### config.mk
export PLATFORM = asap7
export DESIGN_NAME = wptr_handler_lvl
export DESIGN_NICKNAME = d
export VERILOG_FILES = /design/src/rtl/wptr_handler_lvl.sv
export SDC_FILE = /design/constraint.sdc
export NUM_CORES = 1
export LEC_CHECK = 0
export BUFFER_PORTS_ARGS = -buffer_cell BUFx2_ASAP7_75t_R
export CAP_MARGIN = 20
export CORE_MARGIN = 0.75
export CORE_UTILIZATION = 55
export CORNER = TC
export DETAILED_ROUTE_END_ITERATION = 10
export PLACE_DENSITY = 0.8
export RECOVER_POWER = 50
export SYNTH_ARGS = -nofsm -noshare
export SYNTH_HDL_FRONTEND = slang
export SYNTH_SLANG_ARGS = --single-unit
export TNS_END_PERCENT = 10
### constraint.sdc
# times in ps, capacitances in fF
create_clock -name wclk -period 680 [get_ports wclk]
set_clock_uncertainty 10 [all_clocks]
set_input_delay 170 -clock wclk [delete_from_list [all_inputs] [get_ports wclk]]
set_output_delay 170 -clock wclk [all_outputs]
set_load 5 [all_outputs]
### src/rtl/wptr_handler_lvl.sv
// Write-domain pointer stage of the asynchronous FIFO: binary/Gray write pointers,
// registered full, conservative fill level, almost-full and sticky overflow.
module wptr_handler_lvl #(
    parameter int WIDTH        = 8,
    parameter int AFULL_MARGIN = 4
) (
    input  logic             wclk,
    input  logic             wrst_n,
    input  logic             w_en,
    input  logic             ovf_clr,
    input  logic [WIDTH:0]   g_rptr_sync,
    output logic [WIDTH:0]   b_wptr,
    output logic [WIDTH:0]   g_wptr,
    output logic             full,
    output logic             almost_full,
    output logic [WIDTH:0]   wlevel,
    output logic             overflow
);

    localparam int              DEPTH        = 1 << WIDTH;
    localparam logic [WIDTH:0]  AFULL_THRESH = (WIDTH + 1)'(DEPTH - AFULL_MARGIN);

    function automatic logic [WIDTH:0] bin2gray(input logic [WIDTH:0] b);
        return b ^ (b >> 1);
    endfunction

    function automatic logic [WIDTH:0] gray2bin(input logic [WIDTH:0] g);
        logic [WIDTH:0] b;
        b[WIDTH] = g[WIDTH];
        for (int i = WIDTH - 1; i >= 0; i--) begin
            b[i] = b[i + 1] ^ g[i];
        end
        return b;
    endfunction

    logic [WIDTH:0] r_b_wptr;
    logic [WIDTH:0] r_g_wptr;
    logic           r_full;
    logic           r_afull;
    logic [WIDTH:0] r_level;
    logic           r_overflow;

    logic           w_wr_acc;
    logic [WIDTH:0] w_b_wptr_next;
    logic [WIDTH:0] w_g_wptr_next;
    logic [WIDTH:0] w_b_rptr;
    logic           w_full_next;
    logic [WIDTH:0] w_level_next;
    logic           w_afull_next;
    logic           w_ovf_next;

    // Next-state pointer, level and flag computation
    always_comb begin
        w_wr_acc      = w_en & ~r_full;
        w_b_wptr_next = r_b_wptr + {{WIDTH{1'b0}}, w_wr_acc};
        w_g_wptr_next = bin2gray(w_b_wptr_next);
        w_b_rptr      = gray2bin(g_rptr_sync);
        // Full when the write pointer is exactly one lap ahead: top two Gray bits inverted
        w_full_next   = (w_g_wptr_next == {~g_rptr_sync[WIDTH:WIDTH-1], g_rptr_sync[WIDTH-2:0]});
        w_level_next  = w_b_wptr_next - w_b_rptr;
        w_afull_next  = (w_level_next >= AFULL_THRESH);
        if (w_en & r_full) begin
            w_ovf_next = 1'b1;
        end else if (ovf_clr) begin
            w_ovf_next = 1'b0;
        end else begin
            w_ovf_next = r_overflow;
        end
    end

    // State registers with synchronous active-low reset
    always_ff @(posedge wclk) begin
        if (!wrst_n) begin
            r_b_wptr   <= '0;
            r_g_wptr   <= '0;
            r_full     <= 1'b0;
            r_afull    <= 1'b0;
            r_level    <= '0;
            r_overflow <= 1'b0;
        end else begin
            r_b_wptr   <= w_b_wptr_next;
            r_g_wptr   <= w_g_wptr_next;
            r_full     <= w_full_next;
            r_afull    <= w_afull_next;
            r_level    <= w_level_next;
            r_overflow <= w_ovf_next;
        end
    end

    assign b_wptr      = r_b_wptr;
    assign g_wptr      = r_g_wptr;
    assign full        = r_full;
    assign almost_full = r_afull;
    assign wlevel      = r_level;
    assign overflow    = r_overflow;

endmodule

Yosys cells after proc, flatten, opt, wreduce, memory -nomap -nowiden. Cells that the tools add are included.

$lt $le $gt $ge: 1. Mux-type cells: 2. Bitwise gates (word level): 13. Reductions and logical operators: 1. Eq/ne operators: 1. $add $sub $neg: 2.

Operators with widths (count): 9-bit by 1-bit adder with 9-bit output (1); 9-bit == test (1); 9-bit by 8-bit greater-or-equal comparator with 1-bit output (second input constant) (1); 9-bit subtractor (1); 9-bit by 8-bit bitwise XOR with 9-bit output (1); 1-bit bitwise XOR (8); 1-bit AND (2); 1-bit 2-to-1 mux (2); 2-bit NOT (1); 2-bit nonzero test (1); 1-bit NOT (1).

Bits in registers: 30. Input port bits: 13. Output and inout bits: 30.

Logic depth before layout (Yosys ltp). Gate-level depths: netlist (run 1).

Depth in word-level cells: 10. Mapped depth: 14. Depth with buffers taken out: 14.

Worst setup path before layout (run 1). No wires, ideal clock.

Path type: input -> register. Start point: input port g_rptr_sync[8]. End point: register r_afull, in the netlist almost_full. Stages: 14. Data arrival time: 593.7 ps. Data required time: 649.6 ps. Slack: 55.8 ps. Path through: XNOR2x2 -> XOR2x2 -> XNOR2x2 -> XNOR2x2 -> NAND2x1 -> FAx1 -> INVx1 -> OA211x2 -> AO221x1 -> OA21x2 -> AOI211x1 -> XNOR2x2 -> AND4x1 -> AO32x1.

Word-level cells in the longest chain between the ends: 10.

Ends and longest elaborated chain: start: declaration (RTL line 11) `input logic [WIDTH:0] g_rptr_sync,`; 1-bit bitwise XOR (8 in series) (RTL line 31) `b[i] = b[i + 1] ^ g[i];`; 9-bit subtractor (*) (RTL line 60) `w_level_next = w_b_wptr_next - w_b_rptr;`; 9-bit by 8-bit greater-or-equal comparator with 1-bit output (*) (RTL line 61) `w_afull_next = (w_level_next >= AFULL_THRESH);`; end signal: assignment (RTL line 84) `r_afull <= w_afull_next;`; end: declaration (RTL line 39) `logic r_afull;`.

Mark *: on every way between the ends. The rest lies on a longest branch, timed or not. A chain may end at the register's enable or synchronous reset.

Worst setup path in the final report (run 1).
Start point: input port g_rptr_sync[7]. End point: register r_afull, in the netlist almost_full.

Word-level cells in the longest chain between the ends: 10.

Ends and longest elaborated chain (RTL line): 1-bit bitwise XOR (*) (31); 1-bit bitwise XOR (7 in series) (31); 9-bit subtractor (*) (60); 9-bit by 8-bit greater-or-equal comparator with 1-bit output (*) (61).

Marks and branches as above.

==> impl_metrics.yaml, run 1 <==
global_routing:
  grt_max_degree: 28
  overflow: 0
  track_usage_pct: 8.30
  top_usage_layer: "M2"
  grt_pass1_vias: 1938
  grt_use_m4_pct: 1.88
  grt_pass1_wl_um: 844
  grt_util_m2_pct: 18.7
  m3_usage_pct: 16.7
pwr:
  comb_power_share_pct: 44.0
  p_per_area_nw_per_um2: 4850
  p_seq_share_pct: 34.1
  switching_power_w: 0.0000576
  cellInternalPower_w: 0.000119
  p_leak_nw: 33.3
  swShare_pct: 32.5
  peakVddDrop_mv: 1.29
  power_frac_clock_pct: 21.9
cts:
  cts_tree: "done"
  cts_root_buffer: "BUFx2"
  cts_buffer_depth: 2
  post_cts_resized: 0
  h-tree-depth: 2
  numCtsBuffers: 5
  clk_latency_ps: 50
  cts_setup_buffers: 0
  clk_pin_slew_ps: 29
  clock_sinks: 29
  hold_buffers: 0
synth:
  synthSimpleGateAreaFrac_pct: 25.4
  ys_seq_area_share_pct: 27.0
  synth_commonest_cells: "XNOR2x2 (48), INVx1 (37), AND2x2 (29), DFFHQNx1 (29), AO21x1 (11)"
  avgSynthCellArea_um2: 0.128
  async_flop_share_pct: 0
  ys_warn_count: 1
  synth_xor_area_share_pct: 27.2
  syn_inst: 245
  synth_adder_area_share_pct: 0.652
  synth.most_common_cell: "XNOR2x2"
  synth_top_area_cell: "DFFHQNx1"
  ys_ff_latch: 29
  synth_top_area_share_pct: 27.0
  syn_nets: 259
  yosys-top-cells-area: "DFFHQNx1 (27%), XNOR2x2 (25%), AND2x2 (8.1%), INVx1 (5.2%), AND4x1 (3.3%)"
  yosys_most_used_dff: "DFFHQNx1"
  synth_comb_area_leader: "XOR/XNOR gates"
  synth.cell_area_um2: 31.3
  synth_compound_area_share_pct: 13.1
  synth_cell_type_count: 34
sta:
  fin_crit_sh_pct: 87.7
  min_period_ps: 596
  grt_setup_unrepaired: "false"
  fin_hold_ws_ps: 71.3
  drv_slew: 0
  tightest_slew_ps: 82.7
  slew_headroom_pct: 74.2
  setup_viol: 0
  fmax_mhz: 1680
  fin_setup_tns_ps: 0
  hold_violations: 0
final_layout:
  fill_cells: 295
  final-seq-area_um2: 8.46
  layout.nets: 304
  drive_above_1_share_pct: 51.5
  fin_util_pct: 66.7
  multi_input_area_um2: 20.8
  antenna_cells: 0
  areaGrowthSynthToFinish_pct: 16.6
detailed_routing:
  num_vias: 2120
  viasPerCell: 6.14
  final_antenna_net_count: 0
  drc_errors: 0
  drt-total-wl_um: 520
  routedWlPerCell_um: 1.51
  drtIter0Drc: 16
  dr.pass1.iters: 3
flow_run:
  maxCapViolCount: 0
floorplan:
  dieHeight_um: 9.04
  ios: 43
  die_area_um2: 81.8
  die_w_um: 9.04
  fp-row-count: 27
  fp.coreArea_um2: 54.7
  start_util_pct: 57.2
placement:
  gp_congestion: 0.510
  dpl.hpwl_um: 429
  io_buffers: 42
setup_path:
  path_class: "primary input to register"
  regToRegEndpoint: "almost_full"
  critPathArrivalTime_ps: 622
  r2r_cells: 10
  cp.required_ps: 706
  path_max_fanout: 5
  r2r-start: "b_wptr[0]"
  worstSetupStartpointType: "primary input"
  r2r_slack_ps: 214
  cp-end-kind: "register"
worst_hold_path:
  whs_endpoint: "overflow"
  holdCritPathClass: "register to register"
  worst_hold_path.num_cells: 3
  min_from: "overflow"
status:
  status: "completed"
## sequential cells by signal, indices dropped and copies added, names as in the netlist
name,cells
almost_full,1
overflow,1
full,1
wlevel,9
g_wptr,8
b_wptr,9
## layout by cell type (no fill, tap or decap), types with 3 or more instances in the layout
cell type  count
OR4x1          3
XOR2x2         4
NOR2x1        10
NAND2x1        7
DFFHQNx1      29
AO21x1        11
OA21x2         6
OA211x2        7
INVx1         37
AND3x1         9
OR3x1          4
OR5x1          3
AND4x1        10
XNOR2x2       48
BUFx2         48
AND2x2        29
## power by group through the flow
stage | logic, W | clock network (W) | registers [W]
after floorplan | 0.0000666 | 0 | 0.0000626
after global placement | 0.0000777 | 0 | 0.0000627
after detailed placement | 0.0000780 | 0 | 0.0000627
after CTS | 0.0000781 | 0.0000391 | 0.0000605
after global routing | 0.0000814 | 0.0000404 | 0.0000607
final | 0.0000779 | 0.0000388 | 0.0000605
## per-stage QoR
| stage | setup WS, ps | total power, W | area [um2] | std cells |
|---|---|---|---|---|
| detailed placement | 28.2 | 0.000141 | 35.6 | 337 |
| global route | 73.6 | 0.000183 | 36.5 | 345 |
| finish | 83.9 | 0.000177 | 36.5 | 345 |
| floorplan | 55.8 | 0.000129 | 31.3 | 245 |
| CTS | 85.3 | 0.000178 | 36.5 | 345 |
| global placement | 34.9 | 0.000140 | 35.6 | 337 |
## critical path: stages
cell      delay [ps]
BUFx2             17
XNOR2x2           38
XOR2x2            43
XNOR2x2           45
XNOR2x2           36
NAND2x1           13
FAx1              30
INVx1             18
OA211x2           39
AO221x1           41
OA21x2            30
AOI211x1          20
XNOR2x2           27
AND4x1            27
AO32x1            24
## kinds of logic after synthesis
| kind of cell | after synthesis |
|---|---|
| compound gates | 36 |
| xor+xnor | 53 |
| fa+ha+maj | 1 |
| buf+inv | 43 |
| flops | 29 |
| simple gates | 83 |
## cell type report
type / instances / share of cell area, %
clock buffers: 8 / 2.32
inverters: 38 / 4.60
multi-input cells: 173 / 57.0
flip-flops and latches: 29 / 23.2
well taps: 54 / 4.32
repair buffers: 43 / 8.63
## worst max-delay path by stage
stage | start | to | slack, ps | cells past startpoint
after floorplan | g_rptr_sync[8] | almost_full | 56 | 14
after global placement | g_rptr_sync[7] | almost_full | 35 | 15
after detailed placement | g_rptr_sync[7] | almost_full | 28 | 15
after CTS | g_rptr_sync[7] | almost_full | 85 | 15
after global routing | g_rptr_sync[7] | almost_full | 74 | 15
final | g_rptr_sync[7] | almost_full | 84 | 15
## layer usage
layer,up-vias,share of wire (%),wire length (um)
M1,891,-,-
M2,1080,38,200
M3,125,47,243
M4,24,10,54
M5,0,4.0,21
M6,0,0,0
M7,-,0,0
Note: power is estimated with default switching activity, not from simulation.
==> run 2: changes to the inputs <==
--- a/config.mk
+++ b/config.mk
@@ -10,9 +10,11 @@
 export CORE_MARGIN = 0.75
 export CORE_UTILIZATION = 55
 export CORNER = TC
+export CTS_BUF_LIST = BUFx8_ASAP7_75t_R
 export DETAILED_ROUTE_END_ITERATION = 10
 export PLACE_DENSITY = 0.8
 export RECOVER_POWER = 50
+export SKIP_CTS_REPAIR_TIMING = 1
 export SYNTH_ARGS = -nofsm -noshare
 export SYNTH_HDL_FRONTEND = slang
 export SYNTH_SLANG_ARGS = --single-unit
==> run 2 against run 1 <==
Net effect:
- hold slack improved by 0.81 ps
- final cell count unchanged
- utilization increased by 0.35 points
- sequential power increased by 1%
- critical path depth unchanged
- global-route usage increased by 0.055 points
- non-clock buffer count unchanged
- first-iteration DRC count increased by 75%
- wire length increased by 0.77%
- flip-flop and latch count unchanged
- clock power increased by 15%
- register-to-register slack improved by 4 ps
==> impl_metrics.yaml, run 2 (synthesis results as in run 1) <==
status:
  status: "completed"
cts:
  clk_latency_ps: 46
  clk_pin_slew_ps: 14
  cts_root_buffer: "BUFx8"
  numCtsBuffers: 5
  cts_tree: "done"
  clock_sinks: 29
  cts_buffer_depth: 2
  h-tree-depth: 2
final_layout:
  antenna_cells: 0
  fin_util_pct: 67.0
  drive_above_1_share_pct: 51.2
  layout.nets: 304
  final_cell_mix: "XNOR2x2 (48), BUFx2 (42), INVx1 (38)"
  areaGrowthSynthToFinish_pct: 17.2
  final_common_cell: "XNOR2x2"
worst_hold_path:
  min_from: "overflow"
  holdCritPathClass: "register to register"
global_routing:
  grt_pass1_vias: 1950
  overflow: 0
  grt_max_degree: 28
  track_usage_pct: 8.35
  grt_pass1_wl_um: 847
pwr:
  p_seq_share_pct: 33.3
  power_frac_clock_pct: 24.3
  cellInternalPower_w: 0.000125
  comb_power_share_pct: 42.4
  p_leak_nw: 33.6
  switching_power_w: 0.0000587
  peakVddDrop_mv: 1.25
  swShare_pct: 32.0
  p_per_area_nw_per_um2: 5010
  power_w: 0.000184
sta:
  fmax_mhz: 1670
  setup_viol: 0
  min_period_ps: 598
  hold_violations: 0
  fin_setup_tns_ps: 0
  setup_ws_ps: 81.9
  drv_slew: 0
  tightest_slew_ps: 84.5
  grt_setup_unrepaired: "false"
  fin_hold_ws_ps: 72.1
  fin_crit_sh_pct: 88.0
  slew_headroom_pct: 73.6
detailed_routing:
  drt-total-wl_um: 524
  m3WireLength_um: 248
  num_vias: 2146
  dr.pass1.iters: 2
  viasPerCell: 6.22
  final_antenna_net_count: 0
  wl_m2_um: 205
  drc_errors: 0
  m4WireLength_um: 47
  drtIter0Drc: 28
  routedWlPerCell_um: 1.52
setup_path:
  cp.required_ps: 711
  r2r-start: "b_wptr[0]"
  worstSetupStartpointType: "primary input"
  cpPeakStageDelay_ps: 45
  crit_top_cell: "XNOR2x2"
  path_max_fanout: 5
  crit_chain: "BUFx2, XNOR2x2, XOR2x2, XNOR2x2, XNOR2x2, NAND2x1, FAx1, INVx1, OA211x2, AO221x1, OA21x2, AOI211x1, XNOR2x2, AND4x1, AO32x1"
  path_delay_family: "XOR/XNOR gates"
  path_class: "primary input to register"
  crit_path_start: "g_rptr_sync[7]"
  critPathArrivalTime_ps: 629
  crit_buf_inv: 2
  cp-end-kind: "register"
  critPathSlowestCell: "XNOR2x2"
placement:
  dpl.hpwl_um: 429
  io_buffers: 42
  pre_cts_ws_ps: 28.2
  gp_congestion: 0.510
floorplan:
  fp.coreArea_um2: 54.7
  ios: 43
  fp-row-count: 27
  start_util_pct: 57.2
  die_w_um: 9.04
  die_area_um2: 81.8
  dieHeight_um: 9.04
flow_run:
  maxCapViolCount: 0
[run 2: cell types whose count changed in the layout (fill, tap and decap cells not counted), sizes merged]
cell and delta:
BUF -3, INV +3
[run 2: power groups by stage]
stage          clock network (W)   logic, W  registers (W)
2_1_floorplan                  0  0.0000666      0.0000626
3_3_place_gp                   0  0.0000777      0.0000627
3_5_place_dp                   0  0.0000780      0.0000627
4_1_cts                0.0000450  0.0000781      0.0000613
5_1_grt                0.0000466  0.0000814      0.0000615
6_report               0.0000446  0.0000779      0.0000612
[run 2: layout make-up]
class / count / area [um2]
Inverter: 38 / 1.68
Multi-Input combinational cell: 173 / 20.8
Sequential cell: 29 / 8.46
Tap cell: 54 / 1.57
Clock inverter: 3 / 0.160
Fill cell: 301 / 18.1
Timing Repair Buffer: 43 / 3.15
Clock buffer: 5 / 0.875
[run 2: worst register-to-register path: cells and delay by family, from the launching register on]
family | cells | stage delay (ps)
xor gates and xnor gates | 2 | 65
AOI/OAI and AO/OA | 4 | 136
DFF | 1 | 73
and+or+nand+nor | 4 | 174
[run 2: metrics by stage]
stage               cell area (um2)  std cells
finish                         36.7        345
global route                   36.7        345
CTS                            36.7        345
detailed placement             35.6        337
global placement               35.6        337
floorplan                      31.3        245
[run 2: final timing paths]
path                 endpoint  slack (ps)  cells past startpoint
setup / recovery  almost_full          82                     15
hold / removal       overflow          72                      3
setup reg to reg  almost_full         217                     10
hold reg to reg      overflow          72                      3
[run 2: metal layers]
layer	up-vias	track usage (%)	share of wire [%]
M3	103	16.5	47
M1	891	-	-
M2	1127	19.0	39
M4	25	1.88	9.0
M7	-	0	0
M5	0	3.28	4.2
M6	0	0	0
==> run 3: changes to the inputs <==
--- a/config.mk
+++ b/config.mk
@@ -7,12 +7,11 @@
 export LEC_CHECK = 0
 export BUFFER_PORTS_ARGS = -buffer_cell BUFx2_ASAP7_75t_R
 export CAP_MARGIN = 20
+export CORE_ASPECT_RATIO = 1.75
 export CORE_MARGIN = 0.75
-export CORE_UTILIZATION = 55
+export CORE_UTILIZATION = 35
 export CORNER = TC
-export CTS_BUF_LIST = BUFx8_ASAP7_75t_R
 export DETAILED_ROUTE_END_ITERATION = 10
-export PLACE_DENSITY = 0.8
 export RECOVER_POWER = 50
 export SKIP_CTS_REPAIR_TIMING = 1
 export SYNTH_ARGS = -nofsm -noshare
==> run 3 against run 2 <==
Net effect:
- via count fell by 3.1%
- hold slack got worse by 1.7 ps
- largest cell class unchanged
- largest power group unchanged
- wire length rose by 15%
- count of clock-buffer cells in the layout rose by 3
- critical path type unchanged
==> impl_metrics.yaml, run 3 (synthesis results as in run 1) <==
sta:
  slew_headroom_pct: 69.8
  grt_setup_unrepaired: "false"
  min_period_ps: 593
  drv_slew: 0
  fin_crit_sh_pct: 87.3
  hold_violations: 0
  setup_viol: 0
  fmax_mhz: 1690
  tightest_slew_ps: 96.7
  fin_setup_tns_ps: 0
placement:
  placed_area_um2: 36.7
  gp_congestion: 0.506
  placed_cells: 375
  dpl.hpwl_um: 503
  io_buffers: 42
detailed_routing:
  final_antenna_net_count: 0
  drc_errors: 0
  drt-total-wl_um: 600
  m3WireLength_um: 345
  routedWlPerCell_um: 1.57
  drtIter0Drc: 37
  m4WireLength_um: 26
  num_vias: 2079
  viasPerCell: 5.43
  dr.pass1.iters: 2
  wl_m2_um: 196
global_routing:
  track_usage_pct: 6.46
  top_usage_layer: "M3"
  m3_usage_pct: 15.6
  grt_util_m2_pct: 10.9
  grt_pass1_vias: 2074
  grt_use_m4_pct: 1.38
  grt_pass1_wl_um: 965
  grt_max_degree: 28
  overflow: 0
setup_path:
  path_class: "primary input to register"
  cp-end-kind: "register"
  r2r_slack_ps: 213
  critPathArrivalTime_ps: 624
  r2r_cells: 10
  r2r-start: "b_wptr[0]"
  regToRegEndpoint: "almost_full"
  cp.required_ps: 711
  path_max_fanout: 5
  worstSetupStartpointType: "primary input"
cts:
  h-tree-depth: 2
  cts_root_buffer: "BUFx4"
  clk_pin_slew_ps: 19
  clock_sinks: 29
  cts_tree: "done"
  cts_buffer_depth: 2
  clk_latency_ps: 54
  numCtsBuffers: 5
final_layout:
  antenna_cells: 0
  layout.nets: 304
  final_area_um2: 37.7
  final_cell_mix: "XNOR2x2 (48), BUFx2 (43), INVx1 (37)"
  layoutNonFillerInstCount: 383
  drive_above_1_share_pct: 51.5
  final_common_cell: "XNOR2x2"
  areaGrowthSynthToFinish_pct: 20.6
worst_hold_path:
  holdCritPathClass: "register to register"
  min_from: "overflow"
  whs_endpoint: "overflow"
  worst_hold_path.num_cells: 3
pwr:
  power_w: 0.000184
  cellInternalPower_w: 0.000125
  switching_power_w: 0.0000589
  comb_power_share_pct: 42.7
  p_seq_share_pct: 32.9
  p_per_area_nw_per_um2: 4890
  p_leak_nw: 33.5
  swShare_pct: 31.9
  peakVddDrop_mv: 1.32
  power_frac_clock_pct: 24.4
floorplan:
  fp-row-count: 46
  die_w_um: 8.65
  die_area_um2: 121
  fp.coreArea_um2: 88.5
  ios: 43
  dieHeight_um: 14.0
  start_util_pct: 35.3
flow_run:
  maxCapViolCount: 0
status:
  status: "completed"
run 3: per-layer routing:
metal | vias to the layer above | part of all wire (%)
M7 | - | 0
M6 | 0 | 0
M5 | 0 | 5.2
M4 | 27 | 4.3
M3 | 68 | 57
M2 | 1093 | 33
M1 | 891 | -
run 3: worst max path at each step:
stage | start | end | slack, ps | cells after the start
2_1_floorplan | g_rptr_sync[8] | almost_full | 56 | 14
3_3_place_gp | g_rptr_sync[7] | almost_full | 31 | 15
3_5_place_dp | g_rptr_sync[7] | almost_full | 25 | 15
4_1_cts | g_rptr_sync[7] | almost_full | 87 | 15
5_1_grt | g_rptr_sync[5] | almost_full | 74 | 15
6_report | g_rptr_sync[7] | almost_full | 87 | 15
run 3: through the flow:
step	worst slack (ps)	utilization, %	hold WS, ps
global route	74.4	42.6	75.7
floorplan	55.8	-	70.9
finish	86.6	42.6	70.4
CTS	87.5	42.6	71.2
detailed placement	25.5	41.5	70.7
global placement	31.4	41.5	70.1
run 3: power groups by stage:
stage	sequential (W)	combinational (W)	clock, W
after floorplan	0.0000626	0.0000666	0
after global placement	0.0000627	0.0000790	0
after detailed placement	0.0000627	0.0000791	0
after CTS	0.0000607	0.0000793	0.0000459
after global routing	0.0000609	0.0000822	0.0000479
final	0.0000607	0.0000787	0.0000449
run 3: area by class of cell:
| class | count | area, um2 |
|---|---|---|
| Fill cell | 479 | 50.8 |
| Timing Repair Buffer | 43 | 3.15 |
| Inverter | 38 | 1.68 |
| Tap cell | 92 | 2.68 |
| Clock buffer | 8 | 0.991 |
| Sequential cell | 29 | 8.46 |
| Multi-Input combinational cell | 173 | 20.8 |
run 3: worst max-delay path, cell delays in order:
cell	delay, ps
BUFx2	17
XNOR2x2	38
XOR2x2	43
XNOR2x2	46
XNOR2x2	37
NAND2x1	13
FAx1	30
INVx1	17
OA211x2	39
AO221x1	42
OA21x2	30
AOI211x1	20
XNOR2x2	28
AND4x1	27
AO32x1	25
